### src/rtl/mvau_wseq_pkg.sv
// Shared types and constants for the MVAU weight-memory sequencer.
package mvau_wseq_pkg;

  // Sequencer control states.
  typedef enum logic [1:0] {
    IDLE  = 2'd0,
    RUN   = 2'd1,
    DRAIN = 2'd2
  } wseq_state_e;

  // Entries in the read-data buffer between weight memory and datapath.
  localparam int FIFO_DEPTH = 2;

endpackage

### src/rtl/mvau_wmem_seq_if.sv
// Weight-memory read port plus weight-word stream toward the datapath.
// master = sequencer side, slave = memory/datapath side.
interface mvau_wmem_seq_if #(
  parameter int SIMD         = 2,
  parameter int TW           = 1,
  parameter int WMEM_ADDR_BW = 4
);

  logic [WMEM_ADDR_BW-1:0] wmem_addr;
  logic                    wmem_rd_en;
  logic [SIMD*TW-1:0]      wmem_in;
  logic [SIMD*TW-1:0]      wgt_out;
  logic                    wgt_valid;
  logic                    wgt_ready;
  logic                    wgt_last;

  modport master (
    output wmem_addr, wmem_rd_en, wgt_out, wgt_valid, wgt_last,
    input  wmem_in, wgt_ready
  );

  modport slave (
    input  wmem_addr, wmem_rd_en, wgt_out, wgt_valid, wgt_last,
    output wmem_in, wgt_ready
  );

endinterface

### src/rtl/mvau_wseq_skid.sv
// Two-entry buffer (data + last flag) holding weight words returned by
// memory until the datapath accepts them. Head entry is the output word.
module mvau_wseq_skid
  import mvau_wseq_pkg::*;
#(
  parameter int DW = 2
) (
  input  logic          aclk,
  input  logic          aresetn,
  input  logic          flush,
  input  logic          push,
  input  logic [DW-1:0] push_data,
  input  logic          push_last,
  input  logic          pop,
  output logic [DW-1:0] head_data,
  output logic          head_last,
  output logic          head_valid,
  output logic [1:0]    count
);

  typedef struct packed {
    logic [DW-1:0] data;
    logic          last;
  } entry_t;

  entry_t     slot0_q, slot1_q, slot0_d, slot1_d, in_entry;
  logic [1:0] count_q, count_d;
  logic       do_pop, do_push;

  assign in_entry = '{data: push_data, last: push_last};

  // Next-state of the two slots; slot0 is always the head.
  always_comb begin
    // NOTE: every signal gets a default first so no path leaves it unassigned (no latch).
    slot0_d = slot0_q;
    slot1_d = slot1_q;
    count_d = count_q;
    do_pop  = pop && (count_q != 2'd0);
    do_push = push && !((count_q == 2'(FIFO_DEPTH)) && !do_pop);
    unique case ({do_push, do_pop})
      2'b10: begin
        if (count_q == 2'd0) slot0_d = in_entry;
        else                 slot1_d = in_entry;
        count_d = count_q + 2'd1;
      end
      2'b01: begin
        slot0_d = slot1_q;
        count_d = count_q - 2'd1;
      end
      2'b11: begin
        if (count_q == 2'd1) begin
          slot0_d = in_entry;
        end else begin
          slot0_d = slot1_q;
          slot1_d = in_entry;
        end
      end
      default: ;
    endcase
    if (flush) count_d = 2'd0;
  end

  // Slot and occupancy registers.
  always_ff @(posedge aclk or negedge aresetn) begin
    if (!aresetn) begin
      // NOTE: the slots are reset (not just the count) because the head drives wgt_out, which must read 0 after reset.
      slot0_q <= '0;
      slot1_q <= '0;
      count_q <= 2'd0;
    end else begin
      // NOTE: non-blocking assignments so every register samples pre-edge values.
      slot0_q <= slot0_d;
      slot1_q <= slot1_d;
      count_q <= count_d;
    end
  end

  assign head_data  = slot0_q.data;
  assign head_last  = slot0_q.last;
  assign head_valid = (count_q != 2'd0);
  assign count      = count_q;

endmodule

### src/rtl/mvau_wmem_seq.sv
// MVAU weight-memory sequencer: on start, reads WMEM_DEPTH words NUM_REPS
// times from a 1-cycle-latency memory and streams them with valid/ready.
// Optional feature: define MVAU_WSEQ_ABORT_EN to add an abort input.
module mvau_wmem_seq
  import mvau_wseq_pkg::*;
#(
  parameter int SIMD         = 2,
  parameter int TW           = 1,
  parameter int WMEM_DEPTH   = 4,
  parameter int WMEM_ADDR_BW = 4,
  parameter int NUM_REPS     = 2
) (
  input  logic aclk,
  input  logic aresetn,
  input  logic start,
`ifdef MVAU_WSEQ_ABORT_EN
  input  logic abort,
`endif
  output logic busy,
  output logic done,
  mvau_wmem_seq_if.master bus
);

  localparam int DW      = SIMD * TW;
  localparam int PASS_BW = (NUM_REPS > 1) ? $clog2(NUM_REPS) : 1;

  wseq_state_e             state_q, state_d;
  logic [WMEM_ADDR_BW-1:0] addr_q;
  logic [PASS_BW-1:0]      pass_q;
  logic                    inflight_q, inflight_last_q;
  logic                    done_q, done_d;
  logic                    abort_req, rd_en, rd_last, final_rd, pop;
  logic                    head_valid, head_last;
  logic [DW-1:0]           head_data;
  logic [1:0]              count;
  logic [2:0]              committed;

`ifdef MVAU_WSEQ_ABORT_EN
  assign abort_req = abort && (state_q != IDLE);
`else
  assign abort_req = 1'b0;
`endif

  // Words buffered or on their way after this cycle's pop; a new read is
  // only issued when it is guaranteed a free slot.
  assign pop       = head_valid && bus.wgt_ready;
  assign committed = {1'b0, count} + {2'b00, inflight_q} - {2'b00, pop};
  assign rd_last   = (addr_q == WMEM_ADDR_BW'(WMEM_DEPTH - 1));
  assign rd_en     = (state_q == RUN) && !abort_req && (committed < 3'(FIFO_DEPTH));
  assign final_rd  = rd_en && rd_last && (pass_q == PASS_BW'(NUM_REPS - 1));

  // Next state and done pulse.
  always_comb begin
    state_d = state_q;
    done_d  = 1'b0;
    unique case (state_q)
      IDLE:  if (start) state_d = RUN;
      RUN:   if (final_rd) state_d = DRAIN;
      DRAIN: begin
        if (!inflight_q && ((count == 2'd0) || ((count == 2'd1) && pop))) begin
          state_d = IDLE;
          done_d  = 1'b1;
        end
      end
      default: state_d = IDLE;
    endcase
    if (abort_req) begin
      state_d = IDLE;
      done_d  = 1'b1;
    end
  end

  // State register and registered done pulse.
  always_ff @(posedge aclk or negedge aresetn) begin
    if (!aresetn) begin
      state_q <= IDLE;
      done_q  <= 1'b0;
    end else begin
      state_q <= state_d;
      done_q  <= done_d;
    end
  end

  // Read address and pass counter; both return to 0 after the final read.
  always_ff @(posedge aclk or negedge aresetn) begin
    if (!aresetn) begin
      addr_q <= '0;
      pass_q <= '0;
    end else if (abort_req) begin
      addr_q <= '0;
      pass_q <= '0;
    end else if (rd_en) begin
      if (rd_last) begin
        addr_q <= '0;
        pass_q <= final_rd ? '0 : pass_q + 1'b1;
      end else begin
        addr_q <= addr_q + 1'b1;
      end
    end
  end

  // Tracks the read whose data arrives on wmem_in next cycle.
  always_ff @(posedge aclk or negedge aresetn) begin
    if (!aresetn) begin
      inflight_q      <= 1'b0;
      inflight_last_q <= 1'b0;
    end else begin
      inflight_q      <= rd_en;
      inflight_last_q <= rd_en && rd_last;
    end
  end

  mvau_wseq_skid #(.DW(DW)) u_skid (
    .aclk       (aclk),
    .aresetn    (aresetn),
    .flush      (abort_req),
    .push       (inflight_q),
    .push_data  (bus.wmem_in),
    .push_last  (inflight_last_q),
    .pop        (pop),
    .head_data  (head_data),
    .head_last  (head_last),
    .head_valid (head_valid),
    .count      (count)
  );

  assign bus.wmem_addr  = addr_q;
  assign bus.wmem_rd_en = rd_en;
  assign bus.wgt_out    = head_data;
  assign bus.wgt_valid  = head_valid;
  assign bus.wgt_last   = head_valid && head_last;
  assign busy           = (state_q != IDLE);
  assign done           = done_q;

endmodule

### src/flat_wrapper.sv
// flat-port wrapper written by rule: the top's interface ports become plain ports
module mvau_wmem_seq_flat import mvau_wseq_pkg::*;
#(
  parameter int SIMD         = 2,
  parameter int TW           = 1,
  parameter int WMEM_DEPTH   = 4,
  parameter int WMEM_ADDR_BW = 4,
  parameter int NUM_REPS     = 2
)
  (aclk, aresetn, start, busy, done, bus_wmem_addr, bus_wmem_rd_en, bus_wgt_out, bus_wgt_valid, bus_wgt_last, bus_wmem_in, bus_wgt_ready);
  mvau_wmem_seq_if #(.SIMD(SIMD), .TW(TW), .WMEM_ADDR_BW(WMEM_ADDR_BW)) bus_i ();
  input  logic aclk;
  input  logic aresetn;
  input  logic start;
  output logic busy;
  output logic done;
  output wire logic [$bits(bus_i.wmem_addr)-1:0] bus_wmem_addr;
  output wire logic [$bits(bus_i.wmem_rd_en)-1:0] bus_wmem_rd_en;
  output wire logic [$bits(bus_i.wgt_out)-1:0] bus_wgt_out;
  output wire logic [$bits(bus_i.wgt_valid)-1:0] bus_wgt_valid;
  output wire logic [$bits(bus_i.wgt_last)-1:0] bus_wgt_last;
  input wire logic [$bits(bus_i.wmem_in)-1:0] bus_wmem_in;
  input wire logic [$bits(bus_i.wgt_ready)-1:0] bus_wgt_ready;
  assign bus_wmem_addr = bus_i.wmem_addr;
  assign bus_wmem_rd_en = bus_i.wmem_rd_en;
  assign bus_wgt_out = bus_i.wgt_out;
  assign bus_wgt_valid = bus_i.wgt_valid;
  assign bus_wgt_last = bus_i.wgt_last;
  assign bus_i.wmem_in = bus_wmem_in;
  assign bus_i.wgt_ready = bus_wgt_ready;
  mvau_wmem_seq #(.SIMD(SIMD), .TW(TW), .WMEM_DEPTH(WMEM_DEPTH), .WMEM_ADDR_BW(WMEM_ADDR_BW), .NUM_REPS(NUM_REPS)) u_core (.aclk(aclk), .aresetn(aresetn), .start(start), .busy(busy), .done(done), .bus(bus_i));
endmodule
### config.mk
export PLATFORM = ihp-sg13g2
export DESIGN_NAME = mvau_wmem_seq_flat
export DESIGN_NICKNAME = d
export VERILOG_FILES = /design/src/rtl/mvau_wseq_pkg.sv /design/src/rtl/mvau_wmem_seq_if.sv /design/src/rtl/mvau_wseq_skid.sv /design/src/rtl/mvau_wmem_seq.sv /design/src/flat_wrapper.sv
export SDC_FILE = /design/constraint.sdc
export NUM_CORES = 1
export LEC_CHECK = 0
export ABC_AREA = 1
export BUFFER_PORTS_ARGS = -buffer_cell sg13g2_buf_4
export CAP_MARGIN = 0
export CELL_PAD_IN_SITES_DETAIL_PLACEMENT = 1
export CELL_PAD_IN_SITES_GLOBAL_PLACEMENT = 1
export CORE_AREA = 24 24 87 90
export CTS_CLUSTER_DIAMETER = 60
export CTS_CLUSTER_SIZE = 7
export DETAILED_ROUTE_END_ITERATION = 10
export DIE_AREA = 0 0 111 114
export PLACE_DENSITY_LB_ADDON = 0.12
export SLEW_MARGIN = 15
export SYNTH_ARGS = -nofsm -noshare
export SYNTH_HDL_FRONTEND = slang
export SYNTH_SLANG_ARGS = --single-unit
### constraint.sdc
create_clock -name aclk -period 2.4 [get_ports aclk]
set_clock_uncertainty 0.2 [all_clocks]
set_input_delay 0.12 -clock aclk [delete_from_list [all_inputs] [get_ports aclk]]
set_output_delay 0.12 -clock aclk [all_outputs]
set_load 0.02 [all_outputs]
### ihp-sg13g2_excerpts/config.mk
# From ihp-sg13g2/config.mk (excerpt)
# The design's config.mk overrides what is set with ?=.
export DONT_USE_CELLS += \
sg13g2_lgcp_1 \
sg13g2_sighold \
sg13g2_slgcp_1 \
sg13g2_dfrbp_2
export CORE_MARGIN ?= 17.5
export PLACE_DENSITY ?= 0.65
export MIN_ROUTING_LAYER    ?= Metal2
export MAX_ROUTING_LAYER    ?= Metal5
### ihp-sg13g2_excerpts/tech.lef
# From ihp-sg13g2/lef/sg13g2_tech.lef (excerpt)
LAYER Metal2
  TYPE ROUTING ;
  DIRECTION VERTICAL ;
  PITCH 0.48 ;
  WIDTH 0.20 ;
END Metal2
LAYER Metal3
  TYPE ROUTING ;
  DIRECTION HORIZONTAL ;
  PITCH 0.42 ;
  WIDTH 0.20 ;
END Metal3
LAYER Metal4
  TYPE ROUTING ;
  DIRECTION VERTICAL ;
  PITCH 0.48 ;
  WIDTH 0.20 ;
END Metal4
LAYER Metal5
  TYPE ROUTING ;
  DIRECTION HORIZONTAL ;
  PITCH 0.42 ;
  WIDTH 0.20 ;
END Metal5
# From ihp-sg13g2/lef/sg13g2_stdcell.lef (excerpt)
SITE CoreSite
  CLASS CORE ;
  SIZE 0.48 BY 3.78 ;
END CoreSite
### ihp-sg13g2_excerpts/setRC.tcl
# From ihp-sg13g2/setRC.tcl (excerpt)
# kohm/um and pF/um, for estimates until the routed wires are extracted.
set_layer_rc -layer Metal2 -resistance 2.53519E-03 -capacitance 1.69121E-04
set_layer_rc -layer Metal3 -resistance 1.54329E-03 -capacitance 1.82832E-04
set_layer_rc -layer Metal4 -resistance 6.31424E-04 -capacitance 1.66454E-04
set_layer_rc -layer Metal5 -resistance 6.84051E-04 -capacitance 8.57431E-05
set_wire_rc -signal -resistance 2.07259E-03 -capacitance 1.73072E-04
set_wire_rc -clock -resistance 2.48603E-03 -capacitance 1.44812E-04
### ihp-sg13g2_excerpts/cells.lib
/* An excerpt, not the whole library; the values are those that the flow read. It holds, for a
   selection of cell families, the type with the most instances after synthesis (run 1). Some cells
   of the worst setup path after synthesis (run 1) are included. Some of that path's arcs have their
   delay table, in full. Further tables are examples, with their first few index points only. Other
   cells, attributes and tables are omitted. */
/* ihp-sg13g2/lib/sg13g2_stdcell_typ_1p20V_25C.lib */
library (sg13g2_stdcell_typ_1p20V_25C) {
  delay_model : table_lookup;
  capacitive_load_unit (1,pf);
  leakage_power_unit : "1pW";
  time_unit : "1ns";
  voltage_unit : "1V";
  nom_temperature : 25;
  nom_voltage : 1.2;
  operating_conditions (sg13g2_stdcell_typ_1p20V_25C) {
    process : 1;
    temperature : 25;
    voltage : 1.2;
  }
  lu_table_template (TIMING_DELAY_7x7ds1) {
    variable_1 : input_net_transition;
    variable_2 : total_output_net_capacitance;
  }
  power_lut_template (passive_POWER_7x1ds1) {
    variable_1 : input_transition_time;
  }
  cell (sg13g2_dfrbpq_1) {
    area : 48.9888;
    cell_leakage_power : 510.516;
    pin (Q) {
      direction : "output";
      function : "IQ";
    }
    pin (CLK) {
      direction : "input";
      capacitance : 0.00276968;
      internal_power () {
        rise_power (passive_POWER_7x1ds1) {
          index_1 ("0.0186, 0.0966, 0.174");
          values ( \
            "0.0110468, 0.0106605, 0.0106869" \
          );
        }
      }
    }
    pin (D) {
      direction : "input";
      capacitance : 0.00141962;
    }
    pin (RESET_B) {
      direction : "input";
      capacitance : 0.00508666;
    }
    ff (IQ,IQN) {
      clear : "RESET_B'";
      clocked_on : "CLK";
      next_state : "D";
    }
  }
  cell (sg13g2_inv_1) {
    area : 5.4432;
    cell_leakage_power : 63.0032;
    pin (Y) {
      direction : "output";
      function : "!(A)";
    }
    pin (A) {
      direction : "input";
      capacitance : 0.00286745;
    }
  }
  cell (sg13g2_inv_4) {
    area : 10.8864;
    pin (Y) {
      direction : "output";
      function : "!(A)";
      timing () {
        related_pin : "A";
        timing_sense : negative_unate;
        timing_type : combinational;
        cell_fall (TIMING_DELAY_7x7ds1) {
          index_1 ("0.0186, 0.0966, 0.174, 0.3294, 0.6408, 1.263, 2.5074");
          index_2 ("0.001, 0.0936, 0.156, 0.2592, 0.432, 0.72, 1.2");
          values ( \
            "0.0162646, 0.0721143, 0.106943, 0.164463, 0.260761, 0.421334, 0.688736", \
            "0.0319803, 0.117677, 0.155566, 0.214491, 0.310953, 0.471342, 0.73874", \
            "0.0399339, 0.151627, 0.196367, 0.260684, 0.359729, 0.520436, 0.787565", \
            "0.0498548, 0.202455, 0.260076, 0.338028, 0.4494, 0.616963, 0.884761", \
            "0.0632911, 0.277363, 0.355427, 0.458509, 0.59727, 0.791468, 1.07765", \
            "0.0809626, 0.381209, 0.492814, 0.63427, 0.822692, 1.06998, 1.41155", \
            "0.10351, 0.516585, 0.67809, 0.883321, 1.14304, 1.48649, 1.93155" \
          );
        }
      }
    }
    pin (A) {
      direction : "input";
      capacitance : 0.0112211;
    }
  }
  cell (sg13g2_nand2_1) {
    area : 7.2576;
    cell_leakage_power : 81.2456;
    pin (Y) {
      direction : "output";
      function : "!(A*B)";
    }
    pin (A) {
      direction : "input";
      capacitance : 0.00288593;
    }
    pin (B) {
      direction : "input";
      capacitance : 0.00297812;
    }
  }
  cell (sg13g2_nor2_2) {
    area : 10.8864;
    pin (Y) {
      direction : "output";
      function : "!(A+B)";
      timing () {
        related_pin : "B";
        timing_sense : negative_unate;
        timing_type : combinational;
        cell_rise (TIMING_DELAY_7x7ds1) {
          index_1 ("0.0186, 0.0966, 0.174, 0.3294, 0.6408, 1.263, 2.5074");
          index_2 ("0.001, 0.0234, 0.039, 0.0648, 0.108, 0.18, 0.3");
          values ( \
            "0.0310609, 0.0993172, 0.144975, 0.219761, 0.344584, 0.552478, 0.899323", \
            "0.0515849, 0.133242, 0.179925, 0.255235, 0.380412, 0.588677, 0.935714", \
            "0.062146, 0.161613, 0.212425, 0.289809, 0.415365, 0.623506, 0.970105", \
            "0.0767924, 0.204997, 0.266687, 0.354271, 0.486423, 0.696637, 1.04305", \
            "0.0960221, 0.26652, 0.346924, 0.456857, 0.612191, 0.839146, 1.19266", \
            "0.121341, 0.34647, 0.454533, 0.599503, 0.797765, 1.07213, 1.46405", \
            "0.153764, 0.45101, 0.594452, 0.790402, 1.05603, 1.41106, 1.90204" \
          );
        }
      }
    }
    pin (A) {
      direction : "input";
      capacitance : 0.00580332;
    }
    pin (B) {
      direction : "input";
      capacitance : 0.00560432;
    }
  }
  cell (sg13g2_o21ai_1) {
    area : 9.072;
    cell_leakage_power : 126.64;
    pin (Y) {
      direction : "output";
      function : "!((A1+A2)*B1)";
    }
    pin (A1) {
      direction : "input";
      capacitance : 0.00337155;
    }
    pin (A2) {
      direction : "input";
      capacitance : 0.0033406;
    }
    pin (B1) {
      direction : "input";
      capacitance : 0.00320963;
    }
  }
  cell (sg13g2_xnor2_1) {
    area : 14.5152;
    cell_leakage_power : 194.767;
    pin (Y) {
      direction : "output";
      function : "!(A^B)";
    }
    pin (A) {
      direction : "input";
      capacitance : 0.00562179;
    }
    pin (B) {
      direction : "input";
      capacitance : 0.00508831;
    }
  }
}
# Word-level counts from Yosys, hierarchy flattened
# Cells that the tools add are included.
classes:
  add_sub_neg: 6
  magnitude_cmp: 1
  n_eq_ne: 14
  n_mux: 15
  n_reduce_logical: 25
op_table:
  columns: ["cell", "n"]
  rows:
  - ["two-way mux 3 bit", 4]
  - ["logical AND 1 bit", 10]
  - ["one-hot mux 3 bit (3 select lines)", 1]
  - ["== test 2 bit, second input constant", 4]
  - ["nonzero test 2 bit", 4]
  - ["== test 2 x 1 -> 1 bit, second input constant", 3]
  - ["two-way mux 2 bit", 3]
  - ["inequality test 2 x 1 -> 1 bit, second input constant", 3]
  - ["inequality test 2 bit, second input constant", 3]
  - ["one-hot mux 2 bit (3 select lines)", 1]
  - ["one-hot mux 3 bit (2 select lines)", 1]
  - ["AND reduction 3 bit", 2]
  - ["adder 4 x 1 -> 4 bit, second input constant", 1]
  - ["== test 4 x 2 -> 1 bit, second input constant", 1]
  - ["logical NOT 2 bit", 2]
  - ["two-way mux 4 bit", 1]
  - ["one-hot mux 2 bit (2 select lines)", 1]
  - ["AND reduction 2 bit", 2]
  - ["adder 2 x 1 -> 3 bit", 1]
  - ["logical NOT 1 bit", 3]
  - ["less-than comparator 3 x 2 -> 1 bit, second input constant", 1]
  - ["two-way mux 1 bit", 3]
  - ["nonzero test 3 bit", 1]
  - ["subtractor 3 x 1 -> 3 bit", 1]
  - ["4 further kinds", 4]
word_totals:
  register_bits: 18
  in_bits: 6
  out_inout_bits: 11
  wordCells: 72

# Depth between registers and ports, before layout
# Gate-level depths: netlist (run 1).
logic_depth:
  word_depth: 10
  ltp_mapped: 8
  depth_no_buf: 8

# Modules after synthesis
# A second synthesis (run 1) with hierarchy kept.
hier_totals:
  hier_cells: 116
  area_unflattened_um2: 1745.5
by_module_without_submodules:
  columns: ["mod", "instances", "cells_per_inst", "area_each_um2", "seq_area_each_um2"]
  rows:
  - ["mvau_wmem_seq", 1, 57, 912.6, 489.9]
  - ["mvau_wseq_skid", 1, 59, 832.8, 391.9]

# Least setup slack after synthesis (run 1)
# OpenSTA, ideal clock, no wires.
synth_timing:
  kind: "register to register"
  startpoint: "register u_core.state_q[0]"
  endpoint: "register u_core.pass_q"
  setup_ns: 0.122
  t_arrival_ns: 0.748
  t_required_ns: 2.078
  path_slack_ns: 1.330
  path_stages_with_launch: 7
  n_path_buf: 0
  synth_period_minus_slack_ns: 1.070
  path_cell_list: "dfrbpq_1 inv_4 nor2_2 nand2_1 nor2_2 nand2_1 xnor2_1"
synth_between:
  elab_chain_len: 5
  word_cells_on_any_way: 6
  classes_between: "1 x eq/ne; 1 x mux; 4 x reduce/logical"
synth_rtl:
  columns: ["element", "line_no", "rtl"]
  rows:
  - ["start, declared", "mvau_wmem_seq.sv:27", "wseq_state_e state_q, state_d;"]
  - ["start signal, assigned", "mvau_wmem_seq.sv:79", "state_q <= state_d;"]
  - ["== test 2 x 1 -> 1 bit *", "mvau_wmem_seq.sv:49", "assign rd_en = (state_q == RUN) && !abort_req && (committed < 3'(FIFO_DEPTH));"]
  - ["logical AND 1 bit *", "mvau_wmem_seq.sv:49", null]
  - ["net bus_wmem_rd_en", "flat_wrapper.sv:18", "output wire logic [$bits(bus_i.wmem_rd_en)-1:0] bus_wmem_rd_en;"]
  - ["logical AND 1 bit (2 in series)", "mvau_wmem_seq.sv:50", "assign final_rd = rd_en && rd_last && (pass_q == PASS_BW'(NUM_REPS - 1));"]
  - ["two-way mux 1 bit", "mvau_wmem_seq.sv:95", "pass_q <= final_rd ? '0 : pass_q + 1'b1;"]
  - ["end signal, assigned", "mvau_wmem_seq.sv:95", null]
  - ["end, declared", "mvau_wmem_seq.sv:29", "logic [PASS_BW-1:0] pass_q;"]
# The timed path passes the listed nets; every way through them passes the cells marked *.
# A chain may end at the register's enable or synchronous reset.

# Worst setup path in the final report (run 1)
layout_timing:
  startpoint: "input port bus_wgt_ready"
  endpoint: "output port bus_wmem_rd_en"
layout_between:
  elab_chain_len: 4
layout_rtl:
  columns: ["element", "line_no", "rtl"]
  rows:
  - ["start, declared", "flat_wrapper.sv:23", "input wire logic [$bits(bus_i.wgt_ready)-1:0] bus_wgt_ready;"]
  - ["logical AND 1 bit", "mvau_wmem_seq.sv:46", "assign pop = head_valid && bus.wgt_ready;"]
  - ["subtractor 3 x 1 -> 3 bit", "mvau_wmem_seq.sv:47", "assign committed = {1'b0, count} + {2'b00, inflight_q} - {2'b00, pop};"]
  - ["less-than comparator 3 x 2 -> 1 bit", "mvau_wmem_seq.sv:49", null]
  - ["logical AND 1 bit", "mvau_wmem_seq.sv:49", null]
  - ["end, declared", "flat_wrapper.sv:18", null]
# No other way between the ends.

# Use of the excerpt's cells after synthesis (run 1)
synth_cells_by_type:
  columns: ["cell", "n", "area_um2"]
  rows:
  - ["nand2_1", 31, 225.0]
  - ["dfrbpq_1", 18, 881.8]
  - ["inv_1", 10, 54.4]
  - ["o21ai_1", 9, 81.6]
  - ["xnor2_1", 4, 58.1]
  - ["inv_4", 2, 21.8]
  - ["nor2_2", 2, 21.8]
  - ["types not in the excerpt (9)", 24, 226.8]
  - ["all cells", 100, 1571.3]

# Worst setup path after synthesis (run 1), arc by arc
# OpenSTA, ideal clock, no wires.
synth_launch:
  kind: "register to register"
  launch_clk_at_ns: 0.0000
synth_path_arcs:
  columns: ["cell", "pins", "edge_in_out", "input_slew_ns", "fanout", "load_pF", "cell_delay_ns"]
  rows:
  - ["dfrbpq_1", "CLK to Q", "rise to rise", 0.0000, 2, 0.0144, 0.1864]
  - ["inv_4", "A to Y", "rise to fall", 0.0687, 4, 0.0141, 0.0370]
  - ["nor2_2", "B to Y", "fall to rise", 0.0253, 2, 0.0062, 0.0489]
  - ["nand2_1", "B to Y", "rise to fall", 0.0457, 1, 0.0058, 0.0647]
  - ["nor2_2", "A to Y", "fall to rise", 0.0530, 10, 0.0485, 0.1929]
  - ["nand2_1", "A to Y", "rise to fall", 0.2158, 2, 0.0079, 0.1153]
  - ["xnor2_1", "B to Y", "fall to fall", 0.0891, 1, 0.0014, 0.1027]
synth_capture:
  t_arrival_ns: 0.7478
  t_required_ns: 2.0778
  path_slack_ns: 1.3300

==> results.cfg, run 1 <==
[pwr]
seqPwrFrac_pct = 53.8
p_switching_uw = 368
p_leak_nw = 115
peakVddDrop_mv = 3.60
power_mw = 1.20
pwr-share-comb_pct = 37.0
clkPwrFrac_pct = 9.2
powerDensity_mw_per_mm2 = 610
intPower_uw = 829
netSwitchingFraction_pct = 30.7

[routing]
drtIter0Drc = 37
drt-vias-per-instance = 5.31
wirelength_um = 2660
ant_nets = 0
wl_per_cell_um = 20.3
vias = 696
first_pass_iters = 4
drc = 0

[global_route]
grt_overflow_total = 0
grt_max_degree = 9
grt_pass1_vias = 760
grt_pass1_wl_um = 4330
grtUsageTotal_pct = 3.25
antenna_found_initial = 0

[clock_tree]
cts_sinks = 18
postCtsSetupRepairBufs = 0
cts.reportedPaths.clkPinSlew_ns = 0.06
tritoncts = done
root_buffer = buf_2
cts.htree.levels = 2
cts_buffers = 5
insertion_delay_ns = 0.19
clockBufferDepth = 2

[worst_setup_path]
end_kind = output pin
critical_path_required_ns = 2.08
crit_fanout = 8
r2r_cells = 7
arrival_ns = 1.14
ff2ff_setup_slack_ns = 1.23
rr_endpoint = u_core.pass_q
timing.rr.start = u_core.state_q[0]
critPathLaunchType = primary input
critical_path_class = in2out

[outcome]
status = finished clean

[sta]
layout_setup_ws_ns = 0.944
finalCriticalPeriod_ns = 1.46
timing.fmax_mhz = 687
fin_crit_sh_pct = 60.7
drv_fanout = 0
rsz0062_at_grt = no
worstMarginPinSlew_ns = 0.219
finalMaxSlewViolations = 0
slew_headroom_pct = 91.3
setup-tns-final_ns = 0
hold_viol_final = 0
setup-violations-final = 0

[final_layout]
drive_above_1_share_pct = 21.4
area_delta_synth_final_pct = 24.9
num_antenna_cells = 0
finalNetCount = 137
final_area_sq_mm = 0.00196
fillers = 262

[synth]
synth_cell_types = 16
yosysTopAreaCell = dfrbpq_1
syn_inst = 100
syn_area_per_cell_sq_um = 15.7
synth_fp_nets = 106
synth_top_flop_cell = dfrbpq_1
syn_area_sq_mm = 0.00157
yosysSeqAreaShare_pct = 56.1
ys_ff_latch = 18
synth_commonest_cells = nand2_1, dfrbpq_1, inv_1, nand3_1, o21ai_1
synth_top_area_share_pct = 56.1
yosys_warnings = 1
netlist_top_cells_area = dfrbpq_1, nand2_1, nand3_1, o21ai_1, xnor2_1
yosysMostFrequentCell = nand2_1

[min_path]
hold_path.startpoint = u_core.pass_q
hold_end = u_core.pass_q
min_path_type = reg2reg
hold_depth = 1

[die]
io_pins = 17
rows = 16
die_w_um = 111
fp.dieH_um = 114
die_area_sq_mm = 0.0127
nWellTaps = 0
initial_utilization_pct = 41.3
core-area_sq_mm = 0.00380

[place]
hpwlAfterDp_um = 2090
pre_cts_slack_ns = 1.23
place_area_sq_mm = 0.00183
gp_congestion = 0.478
io_buffer_count = 16

[job]
maxCapViolCount = 0
power groups by stage:
| stage | Combinational [mW] | Clock (mW) | Sequential (mW) |
|---|---|---|---|
| after floorplan | 0.258 | 0 | 0.666 |
| after global placement | 0.442 | 0 | 0.650 |
| after detailed placement | 0.446 | 0 | 0.653 |
| after CTS | 0.455 | 0.114 | 0.646 |
| after global routing | 0.501 | 0.126 | 0.658 |
| final | 0.443 | 0.110 | 0.644 |
layout make-up:
cell class              instances  area [sq um]  share of cell area [%]
repair buffers                 24           336                    17.1
multi-input cells              68           599                    30.5
clock inverters                 2          10.9                   0.555
flip-flops and latches         18           882                    44.9
inverters                      14          90.7                    4.62
clock buffers                   5          45.4                    2.31
worst max path at each step:
| stage | from | to | depth (start not counted) |
|---|---|---|---|
| 4_1_cts | bus_wgt_ready | bus_wmem_rd_en | 8 |
| 6_report | bus_wgt_ready | bus_wmem_rd_en | 8 |
| 2_1_floorplan | u_core.state_q[0] | u_core.pass_q | 6 |
| 3_5_place_dp | bus_wgt_ready | u_core.pass_q | 8 |
| 5_1_grt | bus_wgt_ready | bus_wmem_rd_en | 8 |
| 3_3_place_gp | bus_wgt_ready | u_core.pass_q | 8 |
worst max-delay path, cell delays in order:
cell,delay (ns)
dlygate4sd3_1,0.35
buf_4,0.10
inv_4,0.03
nand3_1,0.06
nand2_1,0.07
nor2_2,0.08
buf_1,0.18
buf_4,0.16
per-stage QoR:
step | util (%) | hold slack (ns) | cells
floorplan | - | 0.0170 | 100
detailed placement | 48.0 | 0.0770 | 119
CTS | 51.6 | 0.0921 | 131
global placement | 48.0 | 0.0697 | 119
global route | 51.6 | 0.106 | 131
finish | 51.6 | 0.0875 | 131
registers in the layout, indices dropped and copies added, names as in the netlist, 2 cells and up:
register	flops
u_core.u_skid.count	2
u_core.u_skid.head_data	2
u_core.u_skid.slot1_q	3
u_core.bus.wmem_addr	4
u_core.state_q	2
cell usage in the layout (no fill, tap or decap), drive strengths merged:
| master | n |
|---|---|
| nand2 | 32 |
| buf | 24 |
| dfrbpq | 18 |
| inv | 16 |
| nand3 | 10 |
| o21ai | 9 |
| dlygate4sd3 | 5 |
| nor2 | 5 |
| xnor2 | 4 |
| nand3b | 3 |
| nor3 | 2 |
| a21oi | 1 |
| and2 | 1 |
| xor2 | 1 |
routing by layer:
layer   vias to the layer above  wire length [um]  GRT usage, %
Metal1                      392                 -             -
Metal2                      296              1450          7.91
Metal5                        -                 0             0
Metal3                        8              1180          5.43
Metal4                        0                28             0
kinds of logic after synthesis:
kind of cell / count (synthesis) / synth area share (%)
DFF: 18 / 56.1
and+or+nand+nor: 53 / 27.7
buffers and inverters: 14 / 5.77
AOI/OAI and AO/OA: 10 / 5.77
xor gates and xnor gates: 5 / 4.62
what timing repair did:
item,4_1_cts,5_1_grt
gates resized for setup,0,0
endpoints found under the hold margin,10,0
hold buffers,5,0
No activity file was read; power rests on OpenSTA's default activity.
==> inputs of run 2 (changes only) <==
--- a/config.mk
+++ b/config.mk
@@ -5,7 +5,7 @@
 export SDC_FILE = /design/constraint.sdc
 export NUM_CORES = 1
 export LEC_CHECK = 0
-export ABC_AREA = 1
+export ABC_AREA = 0
 export BUFFER_PORTS_ARGS = -buffer_cell sg13g2_buf_4
 export CAP_MARGIN = 0
 export CELL_PAD_IN_SITES_DETAIL_PLACEMENT = 1
==> constraint.sdc (replaced) <==
create_clock -name aclk -period 1.3 [get_ports aclk]
set_clock_uncertainty 0.2 [all_clocks]
set_input_delay 0.065 -clock aclk [delete_from_list [all_inputs] [get_ports aclk]]
set_output_delay 0.065 -clock aclk [all_outputs]
set_load 0.02 [all_outputs]
==> results.cfg, run 2 <==
[min_path]
min_path_type = in2reg
hold_path.startpoint = bus_wgt_ready

[global_route]
grt_pass1_vias = 662
antenna_found_initial = 0
grt_overflow_total = 0
grt_max_degree = 9
grt_pass1_wl_um = 4370
grtUsageTotal_pct = 3.37

[place]
pre_cts_slack_ns = 0.0510
dp.cells = 92
hpwlAfterDp_um = 1990
io_buffer_count = 16
gp_congestion = 0.487
place_area_sq_mm = 0.00176

[sta]
rsz0062_at_grt = yes
drv_fanout = 0
fin_crit_sh_pct = 96.4
hold_viol_final = 0
finalMaxSlewViolations = 0
holdWs_ns = 0.0521
slew_headroom_pct = 89.5
layout_setup_ws_ns = 0.0470
timing.fmax_mhz = 798
worstMarginPinSlew_ns = 0.264
finalCriticalPeriod_ns = 1.25
setup-violations-final = 0

[clock_tree]
clockBufferDepth = 2
cts.reportedPaths.clkPinSlew_ns = 0.06
tritoncts = done
root_buffer = buf_2
cts_buffers = 5
insertion_delay_ns = 0.19
cts_sinks = 18
cts.htree.levels = 2

[worst_setup_path]
path_buf_inv = 0
critical_path_class = reg2reg
crit_fanout = 5
end_kind = register
timing.rr.start = u_core.u_skid.count[0]
slowest_delay_ns = 0.25
crit_family = compound AO/OA/AOI/OAI gates
critPathLaunchType = register
startpoint = u_core.u_skid.count[0]
ff2ff_setup_slack_ns = 0.05
crit_path_cell_trace = nand2b_1 > a21oi_2 > o21ai_1 > nor4_2 > a21o_1
arrival_ns = 1.13
cp_slowest_cell = nor4_2
critical_path_required_ns = 1.17

[pwr]
powerDensity_mw_per_mm2 = 1120
power_mw = 2.17
p_leak_nw = 119
peakVddDrop_mv = 7.05

[routing]
drt-vias-per-instance = 5.38
wirelength_um = 2660
wl_per_cell_um = 24.6
first_pass_iters = 3
drt-metal2-wl_um = 1500
drc = 0
vias = 581
drtIter0Drc = 20
wl_metal4_um = 5
wl_metal3_um = 1160
ant_nets = 0

[synth]
ys_ff_latch = 18
yosysMostFrequentCell = dfrbpq_1
syn_inst = 72
syn_area_per_cell_sq_um = 21.0
yosysTopAreaCell = dfrbpq_1
synth_commonest_cells = dfrbpq_1, mux2_1, nor2b_1
syn_area_sq_mm = 0.00151
yosysSeqAreaShare_pct = 58.3
synth_top_flop_cell = dfrbpq_1
netlist_top_cells_area = dfrbpq_1, mux2_1, nor2b_1, xor2_1, a21oi_1
yosys_warnings = 1
synth_fp_nets = 78
synth_top_area_share_pct = 58.3
synth_cell_types = 21

[die]
nWellTaps = 0
die_area_sq_mm = 0.0127
initial_utilization_pct = 39.8
core-area_sq_mm = 0.00380
fp.dieH_um = 114
io_pins = 17
die_w_um = 111
rows = 16

[final_layout]
final_cells = 108
drive_above_1_share_pct = 25.9
largest_reg_flops = 4
layout_common_cells = buf_4, dfrbpq_1, mux2_1
final_area_sq_mm = 0.00193
finalNetCount = 114
area_delta_synth_final_pct = 27.6
num_antenna_cells = 0

[job]
maxCapViolCount = 0

[outcome]
status = finished clean
==> run 2: repair_timing <==
action	CTS	global route
gates resized for setup	0	4
endpoints found under the setup margin	0	6
hold buffers	5	0
endpoints found under the hold margin	9	0
setup buffers	0	4
==> run 2: worst register-to-register path: cells and delay by family (launching register included) <==
kind               cells  stage delay (ns)
and+or+nand+nor        2             0.35
DFF                    1             0.21
AOI/OAI and AO/OA      3             0.39
==> run 2: routing by layer <==
layer | track usage [%] | vias to the layer above | part of all wire (%)
Metal1 | - | 327 | -
Metal2 | 8.91 | 252 | 56
Metal3 | 5.09 | 2 | 43
Metal4 | 0 | 0 | 0.19
Metal5 | 0 | - | 0
==> run 2: cells by family after synthesis <==
logic type | after synthesis | share of synthesized area (%)
muxes | 11 | 13.2
and+or+nand+nor | 23 | 14.7
DFF | 18 | 58.3
AOI/OAI and AO/OA | 10 | 6.59
xor gates and xnor gates | 4 | 3.84
buffers and inverters | 6 | 3.36
==> run 2: where the power goes <==
part	internal (mW)	switching (mW)	total, mW
Combinational	0.442	0.345	0.788
Clock	0.0809	0.121	0.202
Sequential	1.07	0.112	1.18
Total	1.59	0.578	2.17
==> run 2: path summary, 6_finish.rpt <==
path | endpoint | depth (start not counted)
worst min register to register | u_core.pass_q | 1
max in group asynchronous | u_core.inflight_q | 3
min in group asynchronous | u_core.u_skid.slot1_q[2] | 2
worst max-delay path | u_core.state_q[1] | 5
worst max register to register | u_core.state_q[1] | 5
worst min-delay path | u_core.u_skid.count[1] | 5
==> run 2: metrics by stage <==
stage	TNS, ns	util [%]
2_1_floorplan	0	-
3_3_place_gp	0	46.2
3_5_place_dp	0	46.2
4_1_cts	0	49.9
5_1_grt	-0.0930	50.8
6_report	0	50.8
==> run 2: cell type report <==
type / instances / area [sq um]
clock inverters: 2 / 10.9
fillers: 251 / 1870
clock buffers: 5 / 45.4
multi-input cells: 48 / 584
repair buffers: 30 / 377
flip-flops and latches: 18 / 885
inverters: 5 / 27.2
==> inputs of run 3 (changes only) <==
--- a/config.mk
+++ b/config.mk
@@ -7,7 +7,7 @@
 export LEC_CHECK = 0
 export ABC_AREA = 0
 export BUFFER_PORTS_ARGS = -buffer_cell sg13g2_buf_4
-export CAP_MARGIN = 0
+export CAP_MARGIN = 20
 export CELL_PAD_IN_SITES_DETAIL_PLACEMENT = 1
 export CELL_PAD_IN_SITES_GLOBAL_PLACEMENT = 1
 export CORE_AREA = 24 24 87 90
==> constraint.sdc (replaced) <==
create_clock -name aclk -period 1.36 [get_ports aclk]
set_clock_uncertainty 0.2 [all_clocks]
set_input_delay 0.068 -clock aclk [delete_from_list [all_inputs] [get_ports aclk]]
set_output_delay 0.068 -clock aclk [all_outputs]
set_load 0.02 [all_outputs]
==> results.cfg, run 3 (synthesis gave the netlist of run 2 again) <==
[routing]
wl_metal3_um = 1190
drt-metal2-wl_um = 1370
wl_metal4_um = 10
wirelength_um = 2570
drt-vias-per-instance = 5.73
ant_nets = 0
first_pass_iters = 3
vias = 607
drc = 0
wl_per_cell_um = 24.2
drtIter0Drc = 63

[die]
core-area_sq_mm = 0.00380
nWellTaps = 0
rows = 16
io_pins = 17
initial_utilization_pct = 39.8
die_w_um = 111
fp.dieH_um = 114
die_area_sq_mm = 0.0127

[final_layout]
final_common_cell = dfrbpq_1
area_delta_synth_final_pct = 27.1
num_antenna_cells = 0
final_util_pct = 50.6
drive_above_1_share_pct = 25.5
final_area_sq_mm = 0.00192
largest_reg_flops = 4
fillers = 247
finalNetCount = 112
layout_common_cells = dfrbpq_1, buf_4, mux2_1

[clock_tree]
root_buffer = buf_2
cts.reportedPaths.clkPinSlew_ns = 0.06
cts.htree.levels = 2
cts_sinks = 18
insertion_delay_ns = 0.19
cts_buffers = 5
tritoncts = done
clockBufferDepth = 2

[place]
hpwlAfterDp_um = 1930
place_area_sq_mm = 0.00174
io_buffer_count = 16
pre_cts_slack_ns = 0.0988
gp_congestion = 0.489

[global_route]
grt_pass1_wl_um = 4040
grt_pass1_vias = 648
antenna_found_initial = 0
grtUsageTotal_pct = 3.11
grt_overflow_total = 0
grt_max_degree = 9

[sta]
finalCriticalPeriod_ns = 1.29
layout_setup_ws_ns = 0.0694
drv_fanout = 0
slew_headroom_pct = 90.5
fin_crit_sh_pct = 94.9
setup-violations-final = 0
timing.fmax_mhz = 775
worstMarginPinSlew_ns = 0.238
finalMaxSlewViolations = 0
hold_viol_final = 0

[worst_setup_path]
critical_path_class = reg2reg
rr_endpoint = u_core.bus.wmem_addr[2]
critical_path_required_ns = 1.24
r2r_cells = 6
ff2ff_setup_slack_ns = 0.07
arrival_ns = 1.17
critPathLaunchType = register
end_kind = register
crit_fanout = 6
timing.rr.start = u_core.u_skid.count[0]

[min_path]
hold_path.startpoint = u_core.bus.wmem_addr[0]
min_path_type = reg2reg
hold_depth = 1
hold_end = u_core.bus.wmem_addr[0]

[pwr]
p_leak_nw = 122
powerDensity_mw_per_mm2 = 1070
peakVddDrop_mv = 6.69
power_mw = 2.05

[outcome]
status = finished clean

[job]
maxCapViolCount = 0
==> run 3: cell types whose count changed in the layout (fill, tap and decap cells not counted), sizes merged <==
| cell | delta |
|---|---|
| buf | -2 |
==> run 3: critical path, stage by stage (launching register included) <==
cell and delay [ns]:
dfrbpq_1 0.23, nor2b_2 0.19, nor2_2 0.07, o21ai_1 0.19
buf_1 0.14, nor2_1 0.05, mux2_1 0.13
==> run 3: worst max path at each step <==
stage / startpoint / to / slack, ns / cells after the start
floorplan: u_core.u_skid.count[0] / u_core.bus.wmem_addr[2] / 0.24 / 5
global placement: u_core.state_q[0] / u_core.state_q[1] / 0.14 / 5
detailed placement: u_core.state_q[0] / u_core.state_q[1] / 0.1 / 5
CTS: bus_wgt_ready / u_core.state_q[1] / 0.03 / 7
global route: u_core.u_skid.count[0] / u_core.state_q[1] / -0.01 / 5
finish: u_core.u_skid.count[0] / u_core.bus.wmem_addr[2] / 0.07 / 6
==> run 3: area by class of cell <==
| type | count | area (sq um) | area share (%) |
|---|---|---|---|
| clock buffers | 5 | 45.4 | 2.36 |
| clock inverters | 2 | 10.9 | 0.566 |
| inverters | 5 | 27.2 | 1.42 |
| multi-input cells | 48 | 584 | 30.4 |
| flip-flops and latches | 18 | 884 | 45.9 |
| repair buffers | 28 | 372 | 19.3 |
==> run 3: where the power goes <==
group	switching, mW	internal (mW)
Clock	0.117	0.0774
Sequential	0.109	1.02
Combinational	0.315	0.413
Total	0.542	1.51
==> run 3: layer usage <==
layer	global-route usage [%]	vias to the layer above	share of wire [%]
Metal5	0	-	0
Metal4	0	0	0.39
Metal3	5.09	2	46
Metal2	7.71	281	53
Metal1	-	324	-
==> run 3: what timing repair did <==
item | in CTS | in global routing
endpoints found under the setup margin | 0 | 3
endpoints found under the hold margin | 9 | 0
hold buffers | 5 | 0
resized for setup | 0 | 4
setup buffers | 0 | 4
==> run 3: through the flow <==
stage | hold slack [ns] | std cells | TNS [ns]
after floorplan | -0.0350 | 72 | 0
after global placement | 0.0565 | 90 | 0
after detailed placement | 0.0539 | 90 | 0
after CTS | 0.101 | 102 | 0
after global routing | 0.112 | 106 | -0.0189
final | 0.101 | 106 | 0
